===== src/rtl/mlp_sequencer.sv =====
// mlp_sequencer: control sequencer for a three-layer MLP datapath.
//
// One inference runs CLEAR (accumulator clear), RUN (layer-1 row reads and
// the layer-2 column reads that trail them by PIPE_LAT cycles), L3
// (output-layer enable for L3_CYCLES cycles) and DONE (one-cycle pulse).
// Every output is a flop. The value a state decides at a rising edge is
// visible during the following cycle, so each output trails the state and
// inputs that produced it by one cycle.
//
// Ports
//   clk           sole clock, rising edge
//   reset         synchronous, active-low
//   start         begin one inference (sampled only in IDLE)
//   abort         cancel any inference; forces IDLE, all strobes low
//   mem_ready     weight memories can deliver; low stalls RUN
//   busy          state was not IDLE
//   done          one-cycle completion pulse
//   acc_clear     one-cycle accumulator clear pulse
//   w1_rd_en      layer-1 row read strobe, w1_row_addr row index
//   w2_rd_en      layer-2 column read strobe, w2_col_addr column index
//   enableLayer3  output-layer enable
//   stall_count   stalled RUN cycles, saturating at 16'hFFFF
//
// Build option: define SEQ_PERF_CNT_EN to include the stall counter.
// Without it stall_count is tied to zero.
//
// state | meaning
// IDLE  | waiting for start
// CLEAR | one cycle: clear accumulators, zero cycle counter c
// RUN   | stream rows/columns, c advances when mem_ready=1
// L3    | enableLayer3 high, down-counter runs L3_CYCLES cycles
// DONE  | one-cycle done pulse, back to IDLE

module mlp_sequencer #(
  parameter int N_HIDDEN  = 200,
  parameter int PIPE_LAT  = 11,
  parameter int L3_CYCLES = 50
) (
  input  logic        clk,
  input  logic        reset,
  input  logic        start,
  input  logic        abort,
  input  logic        mem_ready,
  output logic        busy,
  output logic        done,
  output logic        acc_clear,
  output logic        w1_rd_en,
  output logic [7:0]  w1_row_addr,
  output logic        w2_rd_en,
  output logic [7:0]  w2_col_addr,
  output logic        enableLayer3,
  output logic [15:0] stall_count
);

  typedef enum logic [2:0] {IDLE, CLEAR, RUN, L3, DONE} state_t;

  localparam int L3W = (L3_CYCLES > 1) ? $clog2(L3_CYCLES) : 1;
  localparam logic [8:0]     C_N    = 9'(N_HIDDEN);
  localparam logic [8:0]     C_P    = 9'(PIPE_LAT);
  localparam logic [8:0]     C_LAST = 9'(N_HIDDEN + PIPE_LAT - 1);
  localparam logic [L3W-1:0] L3_LOAD = L3W'(L3_CYCLES - 1);

  state_t         state_q, state_d;
  logic [8:0]     c_q, c_d;
  logic [L3W-1:0] l3_q, l3_d;

  logic busy_q, busy_d, done_q, done_d, acc_clear_q, acc_clear_d;
  logic w1_rd_en_q, w1_rd_en_d, w2_rd_en_q, w2_rd_en_d, en3_q, en3_d;
  logic [7:0] w1_row_addr_q, w1_row_addr_d, w2_col_addr_q, w2_col_addr_d;

  always_comb begin
    state_d       = state_q;
    c_d           = c_q;
    l3_d          = l3_q;
    busy_d        = 1'b0;
    done_d        = 1'b0;
    acc_clear_d   = 1'b0;
    w1_rd_en_d    = 1'b0;
    w1_row_addr_d = 8'd0;
    w2_rd_en_d    = 1'b0;
    w2_col_addr_d = 8'd0;
    en3_d         = 1'b0;
    if (abort) begin
      state_d = IDLE;
      c_d     = 9'd0;
      l3_d    = '0;
    end else begin
      case (state_q)
        IDLE: begin
          if (start) state_d = CLEAR;
        end
        CLEAR: begin
          busy_d      = 1'b1;
          acc_clear_d = 1'b1;
          c_d         = 9'd0;
          state_d     = RUN;
        end
        RUN: begin
          busy_d = 1'b1;
          // Addresses track c even while stalled, so they hold across a stall.
          if (c_q < C_N)  w1_row_addr_d = c_q[7:0];
          if (c_q >= C_P) w2_col_addr_d = 8'(c_q - C_P);
          if (mem_ready) begin
            w1_rd_en_d = (c_q < C_N);
            w2_rd_en_d = (c_q >= C_P);
            if (c_q == C_LAST) begin
              state_d = L3;
              l3_d    = L3_LOAD;
            end else begin
              c_d = c_q + 9'd1;
            end
          end
        end
        L3: begin
          busy_d = 1'b1;
          en3_d  = 1'b1;
          if (l3_q == '0) state_d = DONE;
          else            l3_d    = l3_q - 1'b1;
        end
        DONE: begin
          busy_d  = 1'b1;
          done_d  = 1'b1;
          state_d = IDLE;
        end
        default: state_d = IDLE;
      endcase
    end
  end

  always_ff @(posedge clk) begin
    if (!reset) begin
      state_q       <= IDLE;
      c_q           <= 9'd0;
      l3_q          <= '0;
      busy_q        <= 1'b0;
      done_q        <= 1'b0;
      acc_clear_q   <= 1'b0;
      w1_rd_en_q    <= 1'b0;
      w1_row_addr_q <= 8'd0;
      w2_rd_en_q    <= 1'b0;
      w2_col_addr_q <= 8'd0;
      en3_q         <= 1'b0;
    end else begin
      state_q       <= state_d;
      c_q           <= c_d;
      l3_q          <= l3_d;
      busy_q        <= busy_d;
      done_q        <= done_d;
      acc_clear_q   <= acc_clear_d;
      w1_rd_en_q    <= w1_rd_en_d;
      w1_row_addr_q <= w1_row_addr_d;
      w2_rd_en_q    <= w2_rd_en_d;
      w2_col_addr_q <= w2_col_addr_d;
      en3_q         <= en3_d;
    end
  end

  assign busy         = busy_q;
  assign done         = done_q;
  assign acc_clear    = acc_clear_q;
  assign w1_rd_en     = w1_rd_en_q;
  assign w1_row_addr  = w1_row_addr_q;
  assign w2_rd_en     = w2_rd_en_q;
  assign w2_col_addr  = w2_col_addr_q;
  assign enableLayer3 = en3_q;

`ifdef SEQ_PERF_CNT_EN
  logic [15:0] stall_count_q, stall_count_d;

  always_comb begin
    stall_count_d = stall_count_q;
    if (!abort) begin
      if (state_q == CLEAR)
        stall_count_d = 16'd0;
      else if (state_q == RUN && !mem_ready && stall_count_q != 16'hFFFF)
        stall_count_d = stall_count_q + 16'd1;
    end
  end

  always_ff @(posedge clk) begin
    if (!reset) stall_count_q <= 16'd0;
    else        stall_count_q <= stall_count_d;
  end

  assign stall_count = stall_count_q;
`else
  assign stall_count = 16'd0;
`endif

endmodule


===== config.mk =====
export PLATFORM = asap7
export DESIGN_NAME = mlp_sequencer
export DESIGN_NICKNAME = d
export VERILOG_FILES = /design/src/rtl/mlp_sequencer.sv
export SDC_FILE = /design/constraint.sdc
export NUM_CORES = 1
export LEC_CHECK = 0
export ABC_AREA = 1
export BUFFER_PORTS_ARGS = -buffer_cell BUFx3_ASAP7_75t_R
export CAP_MARGIN = 20
export CORE_MARGIN = 2.5
export CORE_UTILIZATION = 42
export CORNER = TC
export CTS_CLUSTER_DIAMETER = 20
export DETAILED_ROUTE_END_ITERATION = 10
export SETUP_SLACK_MARGIN = 15.0
export SLEW_MARGIN = 20
export SYNTH_ARGS = -nofsm -noshare
export SYNTH_HDL_FRONTEND = slang
export SYNTH_SLANG_ARGS = --single-unit

===== constraint.sdc =====
# times in ps, capacitances in fF
create_clock -name clk -period 410 [get_ports clk]
set_input_delay 82 -clock clk [delete_from_list [all_inputs] [get_ports clk]]
set_output_delay 82 -clock clk [all_outputs]
set_load 2 [all_outputs]

== Yosys cells after proc, flatten, opt, wreduce, memory -nomap -nowiden ==
Index checks and enable logic that the tools add are counted.

* Add/sub/neg operators: 3
* $mul: 0
* Divide/modulo/power cells: 0
* $lt $le $gt $ge: 2
* Equal/unequal tests: 11
* Shifts and indexed selects: 0
* Multiplexer cells: 16
* Bitwise logic cells: 5
* Reduce and logical (&&, ||, !) cells: 12

{| class="wikitable"
|+ Operator list
! cell !! number
|-
| two-way mux 6 bit || 3
|-
| two-way mux 9 bit || 2
|-
| case mux 9 bit (2 select lines) || 1
|-
| OR reduction 4 bit || 4
|-
| two-way mux 3 bit || 4
|-
| inequality test 2 bit, second input constant || 6
|-
| case mux 3 bit (4 select lines) || 1
|-
| case mux 6 bit (2 select lines) || 1
|-
| adder 9 x 1 -> 9 bit, second input constant || 1
|-
| equality test 9 x 8 -> 1 bit, second input constant || 1
|-
| >= comparator 9 x 4 -> 1 bit, second input constant || 1
|-
| less-than comparator 9 x 8 -> 1 bit, second input constant || 1
|-
| AND reduction 4 bit || 2
|-
| subtractor 8 x 4 -> 8 bit, second input constant || 1
|-
| equality test 3 x 2 -> 1 bit, second input constant || 2
|-
| logical NOT 6 bit || 1
|-
| subtractor 6 x 1 -> 6 bit, second input constant || 1
|-
| NOT 1 bit || 5
|-
| two-way mux 1 bit || 4
|-
| nonzero test 2 bit || 2
|-
| equality test 3 x 1 -> 1 bit, second input constant || 1
|-
| equality test 3 bit, second input constant || 1
|-
| logical NOT 3 bit || 1
|-
| AND reduction 3 bit || 1
|-
| OR reduction 2 bit || 1
|}

* Register bits after elaboration: 40
* Bits in latches: 0
* Memory bits (writable): 0
* Bits in read-only memories: 0
* Bits of input ports: 5
* Output and inout bits: 38
* Word-level logic and storage cells: 60
* Memories kept: 0

== Depth between registers and ports, before layout ==
Gate-level depths: netlist (run 1).

* Depth in word-level cells: 4
* Depth in mapped cells: 8
* Mapped depth without buffers: 8

== Worst setup path before layout (run 1) ==
OpenSTA, ideal clock, no wires.

* Kind: flip-flop to flip-flop
* Start point: register c_q[1]
* End point: register w2_col_addr_q[7], in the netlist w2_col_addr[7]
* Data arrival time: 235.3 ps
* Data required time: 389.1 ps
* Path slack: 153.7 ps
* Stages on the path, launching flop included: 9
* Cells stage by stage: DFFHQNx1 -> INVx1 -> AO21x2 -> NAND2x2 -> NAND2x1 -> INVx1 -> AOI21x1 -> INVx2 -> AOI21x1

* Longest elaborated chain between the ends: 3
* Elaborated cells between the ends (all ways): 4
* Those cells by class: add/sub (1); order compare (1); bitwise (1); reduce/logical (1)

{| class="wikitable"
|+ RTL lines
! item !! RTL line !! source
|-
| start: declaration || 64 || <nowiki>logic [8:0] c_q, c_d;</nowiki>
|-
| start signal: assignment || 133 || <nowiki>c_q <= 9'd0;</nowiki>
|-
| start signal: assignment || 145 || <nowiki>c_q <= c_d;</nowiki>
|-
| >= comparator 9 x 4 -> 1 bit || 102 || <nowiki>if (c_q >= C_P) w2_col_addr_d = 8'(c_q - C_P);</nowiki>
|-
| NOT 1 bit (no source line) || n/a ||
|-
| OR reduction 4 bit (no source line) || n/a ||
|-
| end signal: assignment || 153 || <nowiki>w2_col_addr_q <= w2_col_addr_d;</nowiki>
|-
| end: declaration || 69 || <nowiki>logic [7:0] w1_row_addr_q, w1_row_addr_d, w2_col_addr_q, w2_col_addr_d;</nowiki>
|}

Several ways; a longest one is shown, not always the timed one.
A chain may end at the register's enable or synchronous reset.

== Worst setup path in the final report (run 1) ==
* Start point: register state_q[1]
* End point: register l3_q[2]

* Longest elaborated chain between the ends: 3
* Elaborated cells between the ends (all ways): 8
* Those cells by class: eq/ne (5); mux (1); reduce/logical (2)

{| class="wikitable"
|+ RTL lines
! item !! RTL line !! source
|-
| start: declaration || 63 || <nowiki>state_t state_q, state_d;</nowiki>
|-
| start signal: assignment || 144 || <nowiki>state_q <= state_d;</nowiki>
|-
| equality test 3 x 2 -> 1 bit || 88 || <nowiki>case (state_q)</nowiki>
|-
| inequality test 2 bit (no source line) or nonzero test 2 bit (tied branches) || n/a ||
|-
| AND reduction 4 bit (no source line) || n/a ||
|-
| end signal: assignment || 146 || <nowiki>l3_q <= l3_d;</nowiki>
|-
| end: declaration || 65 || <nowiki>logic [L3W-1:0] l3_q, l3_d;</nowiki>
|}

Several ways; a longest one is shown, not always the timed one.

==> results of run 1 <==
kinds of logic after synthesis:
logic type,Yosys count,share of synthesized area (%)
flops,40,36.43
buf+inv,73,13.07
xor+xnor,3,1.503
simple gates,97,30.56
other cells,1,0.1366
compound gates,51,18.31
synth_stat cells (all sizes together):
cell     n  area share [%]
OAI22    1            0.46
OAI21   15             5.5
NAND2   27             8.1
NOR2    23             7.0
TIELO    1            0.14
XOR2     2             1.0
NAND3    5             2.5
AOI21   18             6.6
NOR3     3             1.9
AOI211   1            0.55
AND3    10             2.8
AO21     3            0.87
AND2    23             6.5
AND4     2            0.64
BUF     20             5.4
AOI22    2            0.91
OR3      4             1.1
DFFHQN  40              36
INV     53             7.7
XNOR2    1            0.50
OA21    11             3.5
stage by stage:
stage | setup slack (ps) | instance area [um^2] | power, W | hold WS (ps) | utilization, %
after floorplan | 153.7 | 32.67 | 0.0001352 | 58.32 | -
after global placement | 121.2 | 35.11 | 0.0001347 | 63.21 | 48.55
after detailed placement | 115.8 | 35.11 | 0.0001348 | 62.44 | 48.55
after CTS | 126.6 | 36.00 | 0.0002057 | 48.97 | 49.78
after global routing | 111.6 | 36.00 | 0.0002104 | 45.93 | 49.78
final | 124.9 | 36.00 | 0.0002048 | 50.24 | 49.78
power by group through the flow:
| stage | sequential, W | combinational (W) | clock, W |
|---|---|---|---|
| floorplan | 0.000121 | 0.0000143 | 0 |
| global placement | 0.000121 | 0.0000137 | 0 |
| detailed placement | 0.000121 | 0.0000138 | 0 |
| CTS | 0.000116 | 0.0000138 | 0.0000762 |
| global route | 0.000116 | 0.0000148 | 0.0000799 |
| finish | 0.000116 | 0.0000139 | 0.0000752 |
sequential cells by signal, indices dropped and copies added (netlist names):
signal        flops
c_q               9
w1_row_addr       8
w2_col_addr       8
l3_q              6
state_q           3
acc_clear         1
busy              1
done              1
enableLayer3      1
w1_rd_en          1
w2_rd_en          1
layer usage:
metal	track usage [%]	up-vias
M6	0	0
M7	0	-
M1	-	842
M5	1.113	0
M4	1.980	19
M3	6.381	86
M2	8.625	986
cell usage in the layout, fill, tap and decap left out:
master,n
OR3x1_ASAP7_75t_R,4
AND2x4_ASAP7_75t_R,1
INVx2_ASAP7_75t_R,3
AO21x2_ASAP7_75t_R,1
BUFx10_ASAP7_75t_R,2
OAI22x1_ASAP7_75t_R,1
NAND2x2_ASAP7_75t_R,4
DFFHQNx1_ASAP7_75t_R,40
BUFx2_ASAP7_75t_R,5
BUFx3_ASAP7_75t_R,27
XOR2x2_ASAP7_75t_R,2
AND4x1_ASAP7_75t_R,2
AND3x2_ASAP7_75t_R,2
INVx4_ASAP7_75t_R,2
NAND3x1_ASAP7_75t_R,5
INVx1_ASAP7_75t_R,48
AND3x1_ASAP7_75t_R,8
AOI21x1_ASAP7_75t_R,18
AOI211x1_ASAP7_75t_R,1
OAI21x1_ASAP7_75t_R,15
TIELOx1_ASAP7_75t_R,16
NAND2x1_ASAP7_75t_R,23
AOI22x1_ASAP7_75t_R,2
BUFx4f_ASAP7_75t_R,1
NOR3x2_ASAP7_75t_R,1
OA21x2_ASAP7_75t_R,11
XNOR2x2_ASAP7_75t_R,1
AO21x1_ASAP7_75t_R,2
NOR2x2_ASAP7_75t_R,4
NOR3x1_ASAP7_75t_R,2
AND2x2_ASAP7_75t_R,22
NOR2x1_ASAP7_75t_R,19
path summary, 6_finish.rpt:
check                                from              endpoint  slack, ps  depth (start not counted)
setup / recovery  state_q[1]$_SDFFE_PP0P_  l3_q[2]$_SDFFE_PP0P_        125                          6
hold / removal                  mem_ready   w1_rd_en$_SDFF_PP0_         50                          2
setup reg to reg  state_q[1]$_SDFFE_PP0P_  l3_q[2]$_SDFFE_PP0P_        125                          6
hold reg to reg       c_q[2]$_SDFFE_PP0P_   c_q[2]$_SDFFE_PP0P_         62                          1
final cells by class:
type / instances / area share, %
Clock buffer: 8 / 2.471
Inverter: 53 / 6.804
Multi-Input combinational cell: 151 / 44.80
Sequential cell: 40 / 32.40
Tap cell: 62 / 5.022
Tie cell: 16 / 1.944
Timing Repair Buffer: 27 / 6.561
worst max-delay path, delay by kind of cell, from the launching register on:
kind	cells	cell delay [ps]
simple gates	1	57
buf+inv	2	70
compound gates	3	76
flops	1	69
==> metrics.md, run 1 <==
| Metric | Value |
|---|---|
| Kind of start point of the critical path | flop |
| CP arrival | 328 ps |
| Clock tree root driver cell | BUFx2_ASAP7_75t_R |
| Area growth from synthesis to final layout | 12.43% |
| Class of the tightest hold or removal check | input pin to flop |
| Total of fill cells in the finished design | 396 |
| Initial DRC count | 27 |
| Number of warnings issued by yosys | 1 |
| Top-level port count | 43 |
| Gate power share | 6.8% |
| WL M3 | 239 um |
| Post-Synthesis Cells | 265 |
| Number of I/O port buffers | 26 |
| Sequential element share of the synthesized area | 36.43% |
| Overall die area | 188.5 um^2 |
| Switch Pwr | 0.00004843 W |
| Final TNS setup | 0 ps |
| Share of cells above drive strength 1 | 30.17% |
| Largest net degree at the start of global routing | 13 |
| Final critical-path share of the clock period | 69.55% |
| Critical Path End Type | flop |
| Share of total power consumed by net switching | 23.65% |
| Total global routing track utilization | 3.692% |
| Synthesized area per cell | 0.1208 um^2 |
| Post-cts repair resize count | 0 |
| Number of max-slew violations in the final report | 0 |
| Reported leakage power | 33.63 nW |
| Clk network pwr share | 36.7% |
| Clock-pin slew of the registers on the worst-case setup and hold paths | 37 ps |
| Routed wl M4 | 45 um |
| Cell with the biggest individual delay on the critical path | DFFHQNx1_ASAP7_75t_R |
| Width of the die | 13.73 um |
| Worst voltage drop across the vdd grid | 1.599 mV |
| Final weighted congestion in routability-driven placement | 0.5160 |
| ANT nets after route | 0 |
| Number of instances in the placed design | 349 |
| Internal Dissipation | 0.0001563 W |
| Run status | completed |
| Sum of overflow across all layers after global routing | 0 |
| Area inside the core boundary | 72.32 um^2 |
| CTS Hold Buffers Added | 0 |
| CTS sink count | 40 |
| Critical Path Fanout Max | 7 |
| Global-route wire length before repair | 922 um |
| Final hold viol count | 0 |
| Final setup violating endpoints | 0 |
| Total via count in the routed design | 1,933 |
| Worst skew pair latency | 54 ps |
| Max-cap viol count | 0 |
| Final critical delay including setup and external delays | 285.1 ps |
| Nets | 299 |
| Vertical die dimension | 13.73 um |
| Max Fclk | 3507 MHz |
| Average vias per placed instance | 5.415 |
| Critical Setup Path Class | flop to flop |
| Number of detailed-routing iterations run before antenna repair | 2 |
| Setup repair after global routing missed its margin | no |
| Number of buffers inserted by post-CTS setup repair | 0 |
| Largest stage delay on the critical path | 69 ps |
| Req. time, crit path | 453 ps |
| Average wire per cell in the routed design | 1.577 um |
| Antenna Cells | 0 |
| Total routed wire length on the M2 layer | 259 um |
| Number of standard-cell rows in the floorplan | 31 |
| Half-perimeter wire length after placement | 463.8 um |
| Multi-input combinational cell area | 16.13 um^2 |
| Total clock buffers created by CTS | 5 |
| Crit-path cells | INVx1 > AND3x1 > INVx1 > AOI21x1 > OAI21x1 > AOI21x1 |
| Share of power burned in registers | 56.5% |
| Sequential cell area | 11.66 um^2 |
| Total DRC errors in the routed layout | 0 |
| Fin cells | 357 |
| FF+latch count, synth | 40 |
| Total power density per cell area | 5688 mW/mm^2 |
| Worst clock skew on the final layout | 5.340 ps |
| Initial cell density of the core | 44.27% |
| Tightest slew margin relative to the limit | 60.89% |
| Mapped cell area | 32.02 um^2 |
| Clock tree from TritonCTS | done |
| H-tree depth | 2 |
| Max Root-Sink Buffers | 2 |
| Top Metal Used | M5 |
| Routed wire length | 563 um |
| Via count of the first global-routing pass | 1,824 |
| Worst slew pin tran | 125.1 ps |
| Synth unique cells | 32 |
Power figures use the tool's default switching activity.
==> run 2: changes to the inputs <==
Settings changed: PLACE_DENSITY from default to 0.66.
Clock period 410 ps to 230 ps, I/O delays scaled along.
==> run 2 against run 1 <==
Effect of this change: the flow now finishes with violations (setup timing); global-route usage rose by 0.47 points; cell count rose by 16%; sequential share of layout area fell by 5.1 points; non-clock buffer count rose by 57; largest cell class unchanged; highest routed layer unchanged.
==> metrics.md, run 2 (same netlist as run 1, synthesis figures left out) <==
| Metric | Value |
|---|---|
| Tightest slew margin relative to the limit | 80.88% (+20 points) |
| Average wire per cell in the routed design | 1.534 um (-2.7%) |
| CP top delay family | simple AND/OR/NAND/NOR gates |
| Violations in the final reports | setup timing |
| Antenna Cells | 0 (unchanged) |
| Cell with the biggest individual delay on the critical path | DFFHQNx2_ASAP7_75t_R |
| Top-level port count | 43 (unchanged) |
| Clock-pin slew of the registers on the worst-case setup and hold paths | 41 ps (+4 ps) |
| Area inside the core boundary | 72.32 um^2 (unchanged) |
| Clock tree from TritonCTS | done |
| Global-route wire length before repair | 1.035 mm (+12%) |
| Initial cell density of the core | 44.27% (unchanged) |
| CTS sink count | 40 (unchanged) |
| Kind of start point of the critical path | flop |
| Final setup violating endpoints | 19 (+19) |
| Width of the die | 13.73 um (unchanged) |
| Run status | finished, violations left |
| Final critical-path share of the clock period | 105.6% (+36 points) |
| Average vias per placed instance | 5.350 (-1.2%) |
| Total routed wire length on the M2 layer | 249 um (-3.9%) |
| Half-perimeter wire length after placement | 520.4 um (+12%) |
| Max Root-Sink Buffers | 2 (unchanged) |
| ANT nets after route | 0 (unchanged) |
| Final critical delay including setup and external delays | 242.8 ps (-42.29 ps) |
| Number of detailed-routing iterations run before antenna repair | 2 (unchanged) |
| Nets | 356 (+19%) |
| H-tree depth | 2 (unchanged) |
| Total via count in the routed design | 2,215 (+15%) |
| Total clock buffers created by CTS | 5 (unchanged) |
| Total power density per cell area | 9042 mW/mm^2 (+59%) |
| Final core occ | 59.29% (+9.5 points) |
| Worst skew pair latency | 56 ps (+2 ps) |
| Largest net degree at the start of global routing | 15 (+2) |
| Reported leakage power | 48.42 nW (+44%) |
| Worst slew pin tran | 61.18 ps (-63.96 ps) |
| WHS | 12.57 ps (-37.67 ps) |
| Max Fclk | 4118 MHz (+17%) |
| Non-Filler Cell Area, Final | 42.88 um^2 (+19%) |
| Final weighted congestion in routability-driven placement | 0.5261 (+2.0%) |
| Setup repair after global routing missed its margin | yes |
| Critical Setup Path Class | flop to flop |
| Worst voltage drop across the vdd grid | 2.874 mV (+80%) |
| Initial DRC count | 28 (+3.7%) |
| Class of the tightest hold or removal check | input pin to flop |
| Overall die area | 188.5 um^2 (unchanged) |
| Most common cell after layout, fill and taps aside | BUFx3_ASAP7_75t_R |
| Worst clock skew on the final layout | 5.840 ps (+0.4993 ps) |
| Largest stage delay on the critical path | 76 ps (+7 ps) |
| Via count of the first global-routing pass | 2,171 (+19%) |
| WL M3 | 311 um (+30%) |
| Area growth from synthesis to final layout | 33.92% |
| Top reg by flops | c_q |
| Setup slack after placement | -9.576 ps (-125.4 ps) |
| Share of cells above drive strength 1 | 48.01% (+18 points) |
| Count of buffer and inverter cells on the critical path | 2 (unchanged) |
| CP arrival | 287 ps (-42 ps) |
| Sum of overflow across all layers after global routing | 0 (unchanged) |
| Critical Path End Type | flop |
| Max-cap viol count | 0 (unchanged) |
| Number of I/O port buffers | 26 (unchanged) |
| Req. time, crit path | 274 ps (-179 ps) |
| Total global routing track utilization | 4.158% (+0.47 points) |
| Leading cell types in the layout, fill and taps excluded | 75 x BUFx3_ASAP7_75t_R, 42 x INVx1_ASAP7_75t_R, 37 x DFFHQNx1_ASAP7_75t_R |
| Total DRC errors in the routed layout | 0 (unchanged) |
| Largest register FFs | 9 (unchanged) |
| Number of max-slew violations in the final report | 0 (unchanged) |
| Crit-path cells | BUFx6f > NOR2x1 > AND2x2 > INVx2 > OR3x1 > OA21x2 > NOR2x2 |
| Final TNS setup | -120.8 ps (-120.8 ps) |
| Final hold viol count | 0 (unchanged) |
| Routed wl M4 | 43 um (-4.4%) |
| Number of standard-cell rows in the floorplan | 31 (unchanged) |
| Worst setup slack after layout | -12.85 ps (-137.7 ps) |
| Routed wire length | 635 um (+13%) |
| Clock tree root driver cell | BUFx2_ASAP7_75t_R |
| Vertical die dimension | 13.73 um (unchanged) |
| Placed cell area | 39.89 um^2 (+14%) |
| Critical Path Fanout Max | 4 (-3) |
run 2: metal layers:
| layer | up-vias | share of wire (%) | global-route usage [%] |
|---|---|---|---|
| M1 | 952 | - | - |
| M2 | 1139 | 39 | 8.414 |
| M3 | 91 | 49 | 8.586 |
| M4 | 33 | 6.8 | 1.691 |
| M5 | 0 | 4.7 | 1.428 |
| M6 | 0 | 0 | 0 |
| M7 | - | 0 | 0 |
run 2: area by class of cell:
class,instances,area [um^2]
inverter,53,2.595
multi-input combinational,151,17.20
timing repair buffer,84,7.873
fill,385,29.44
clock buffer,6,0.8019
tie,16,0.6998
tap,62,1.808
clock inverter,2,0.1895
sequential,40,11.71
run 2: worst paths after layout:
path                         endpoint  slack (ps)                start  cells past startpoint
setup / recovery  c_q[7]$_SDFFE_PP0P_         -13  c_q[0]$_SDFFE_PP0P_                      7
hold / removal    w1_rd_en$_SDFF_PP0_          13            mem_ready                      2
setup reg to reg  c_q[7]$_SDFFE_PP0P_         -13  c_q[0]$_SDFFE_PP0P_                      7
hold reg to reg   c_q[2]$_SDFFE_PP0P_          72  c_q[2]$_SDFFE_PP0P_                      2
run 2: report_power, final:
| part | total [W] | switching [W] | leakage [nW] | internal [W] |
|---|---|---|---|---|
| logic | 0.0000351 | 0.0000207 | 38.2 | 0.0000144 |
| clock network | 0.000147 | 0.0000765 | 1.29 | 0.0000702 |
| registers | 0.000206 | 0.000000895 | 8.91 | 0.000205 |
run 2: timing repair:
action,in CTS,in global routing
resized for setup,14,5
setup endpoints to repair,33,35
setup buffers,7,5
cloned,1,0
pin swaps,19,13
endpoints found under the hold margin,0,0
hold buffers,0,0
run 2: through the flow:
stage	power, W	instances
final	0.0003877	414
after global routing	0.0003988	414
after CTS	0.0003896	410
after detailed placement	0.0002468	394
after global placement	0.0002467	394
after floorplan	0.0002415	280
run 2: worst reg2reg max path: cells and delay by family (launching register included):
family	cells	stage delay (ps)
AND/OR/NAND/NOR	4	88
AO/OA/AOI/OAI	1	27
flip-flops	1	76
buffers and inverters	2	41
==> run 3: changes to the inputs <==
Settings changed: BUFFER_PORTS_ARGS -buffer_cell BUFx3_ASAP7_75t_R to default, DONT_BUFFER_PORTS from default to 1, GPL_TIMING_DRIVEN from default to 1, PLACE_DENSITY 0.66 to default.
==> run 3 against run 2 <==
Effect of this change: the flow still finishes with violations (setup timing); combinational power fell by 10%; first-iteration DRC count shrank 25%; critical path depth up 1; setup slack better by 5.5 ps; register-to-register slack better by 6 ps; worst hold slack got worse by 5.5 ps; via count down 4.9%; sequential cell count is the same; utilization decreased by 3.3 points; largest cell class unchanged.
==> metrics.md, run 3 (same netlist as run 1, synthesis figures left out) <==
| Metric | Value |
|---|---|
| Run status | finished, violations left |
| Violations in the final reports | setup timing |
| Clock-pin slew of the registers on the worst-case setup and hold paths | 38 ps (-3 ps) |
| Reported leakage power | 42.90 nW (-11%) |
| Final critical delay including setup and external delays | 237.3 ps (-5.531 ps) |
| Most Used Layer, Global Route | M3 |
| Kind of start point of the critical path | flop |
| Max Fclk | 4214 MHz (+2.3%) |
| Number of instances in the placed design | 370 (-6.1%) |
| Initial cell density of the core | 44.27% (unchanged) |
| Final setup violating endpoints | 12 (-7) |
| Global-route wire length before repair | 995 um (-3.9%) |
| Final core occ | 56.03% (-3.3 points) |
| Fin cells | 390 (-5.8%) |
| Number of detailed-routing iterations run before antenna repair | 2 (unchanged) |
| Number of max-slew violations in the final report | 0 (unchanged) |
| Half-perimeter wire length after placement | 510.6 um (-1.9%) |
| Final critical-path share of the clock period | 103.2% (-2.4 points) |
| Worst clock skew on the final layout | 4.426 ps (-1.413 ps) |
| Clock tree root driver cell | BUFx2_ASAP7_75t_R |
| Average wire per cell in the routed design | 1.582 um (+3.1%) |
| Number of I/O port buffers | 0 (-100%) |
| Total power density per cell area | 8696 mW/mm^2 (-3.8%) |
| Number of standard-cell rows in the floorplan | 31 (unchanged) |
| Final hold viol count | 0 (unchanged) |
| Worst slew pin tran | 61.07 ps (-0.1118 ps) |
| Top reg by flops | c_q |
| Share of cells above drive strength 1 | 45.43% (-2.6 points) |
| Width of the die | 13.73 um (unchanged) |
| Initial DRC count | 21 (-25%) |
| Nets | 332 (-6.7%) |
| Total global routing track utilization | 4.019% (-0.14 points) |
| Clock tree from TritonCTS | done |
| Largest net degree at the start of global routing | 13 (-2) |
| Max Root-Sink Buffers | 2 (unchanged) |
| Setup repair after global routing missed its margin | yes |
| Area inside the core boundary | 72.32 um^2 (unchanged) |
| Critical Path Fanout Max | 3 (-1) |
| Worst setup slack after layout | -7.318 ps (+5.531 ps) |
| Overall die area | 188.5 um^2 (unchanged) |
| M3 usage in global routing | 8.414% (-0.17 points) |
| M2 track demand over resource in global routing | 8.058% (-0.36 points) |
| Largest stage delay on the critical path | 72 ps (-4 ps) |
| H-tree depth | 2 (unchanged) |
| Worst voltage drop across the vdd grid | 2.409 mV (-16%) |
| Class of the tightest hold or removal check | input pin to flop |
| CP top delay family | simple AND/OR/NAND/NOR gates |
| Crit-path cells | NAND2x2 > NOR2x1 > NAND2x1 > NOR2x1 > NOR2x1 > BUFx3 > NAND2x1 > OAI22x1 |
| CTS sink count | 40 (unchanged) |
| Average vias per placed instance | 5.403 (+0.98%) |
| Count of buffer and inverter cells on the critical path | 1 (-1) |
| Total clock buffers created by CTS | 5 (unchanged) |
| ANT nets after route | 0 (unchanged) |
| Req. time, crit path | 270 ps (-4 ps) |
| Sum of overflow across all layers after global routing | 0 (unchanged) |
| Most common cell after layout, fill and taps aside | BUFx3_ASAP7_75t_R |
| Cell with the biggest individual delay on the critical path | DFFHQNx1_ASAP7_75t_R |
| Crit-path most repeated cell | NOR2x1_ASAP7_75t_R |
| Routed wire length | 617 um (-2.8%) |
| Final weighted congestion in routability-driven placement | 0.5491 (+4.4%) |
| Via count of the first global-routing pass | 2,076 (-4.4%) |
| Total DRC errors in the routed layout | 0 (unchanged) |
| Area growth from synthesis to final layout | 26.55% |
| Critical Path End Type | flop |
| Global Route M4 Usage | 1.526% (-0.16 points) |
| Total via count in the routed design | 2,107 (-4.9%) |
| CP arrival | 277 ps (-10 ps) |
| Critical Setup Path Class | flop to flop |
| Vertical die dimension | 13.73 um (unchanged) |
| Worst skew pair latency | 54 ps (-3 ps) |
| Tightest slew margin relative to the limit | 80.92% (about the same) |
| Top-level port count | 43 (unchanged) |
| Largest register FFs | 9 (unchanged) |
| Antenna Cells | 0 (unchanged) |
| Leading cell types in the layout, fill and taps excluded | 55 x BUFx3_ASAP7_75t_R, 43 x INVx1_ASAP7_75t_R, 36 x DFFHQNx1_ASAP7_75t_R |
| Max-cap viol count | 0 (unchanged) |
run 3: metrics by stage:
| step | setup TNS [ps] | hold slack (ps) | power, W | setup WS [ps] | area (um^2) |
|---|---|---|---|---|---|
| final | -38.01 | 7.057 | 0.0003523 | -7.318 | 40.52 |
| after global routing | -193.6 | 2.880 | 0.0003625 | -15.32 | 40.52 |
| after CTS | -26.48 | 6.214 | 0.0003535 | -5.380 | 39.93 |
| after detailed placement | -56.53 | 53.63 | 0.0002444 | -10.11 | 37.67 |
| after global placement | -44.70 | 53.55 | 0.0002443 | -9.896 | 37.67 |
| after floorplan | -166.3 | 52.05 | 0.0002415 | -17.04 | 33.34 |
run 3: cell type report:
| cell class | instances | area [um^2] |
|---|---|---|
| well taps | 62 | 1.808 |
| repair buffers | 60 | 5.468 |
| clock buffers | 7 | 0.6415 |
| clock inverters | 1 | 0.07290 |
| inverters | 53 | 2.581 |
| multi-input cells | 151 | 17.53 |
| tie cells | 16 | 0.6998 |
| fillers | 405 | 31.80 |
| flip-flops and latches | 40 | 11.72 |
run 3: timing repair:
action                                  4_1_cts  5_1_grt
endpoints found under the hold margin         2        0
pin swaps                                    16       20
endpoints found under the setup margin       32       35
setup buffers                                 9        4
gates resized for setup                      12        9
hold buffers                                  1        0
run 3: final timing paths:
check / startpoint / endpoint / slack [ps] / cells after the start
setup / recovery: c_q[3]$_SDFFE_PP0P_ / c_q[2]$_SDFFE_PP0P_ / -7 / 8
hold / removal: mem_ready / w2_rd_en$_SDFF_PP0_ / 7 / 2
setup reg to reg: c_q[3]$_SDFFE_PP0P_ / c_q[2]$_SDFFE_PP0P_ / -7 / 8
hold reg to reg: l3_q[2]$_SDFFE_PP0P_ / l3_q[2]$_SDFFE_PP0P_ / 73 / 3
run 3: layer usage:
metal	vias to the layer above	wire (um)	part of all wire, %
M4	28	39	6.3
M5	0	24	3.9
M3	70	315	51
M6	0	0	0
M7	-	0	0
M1	905	-	-
M2	1104	238	39
run 3: report_power, final:
part | switching [W] | internal [W]
Sequential | 0.000000749 | 0.000205
Clock | 0.0000684 | 0.0000464
Combinational | 0.0000197 | 0.0000119
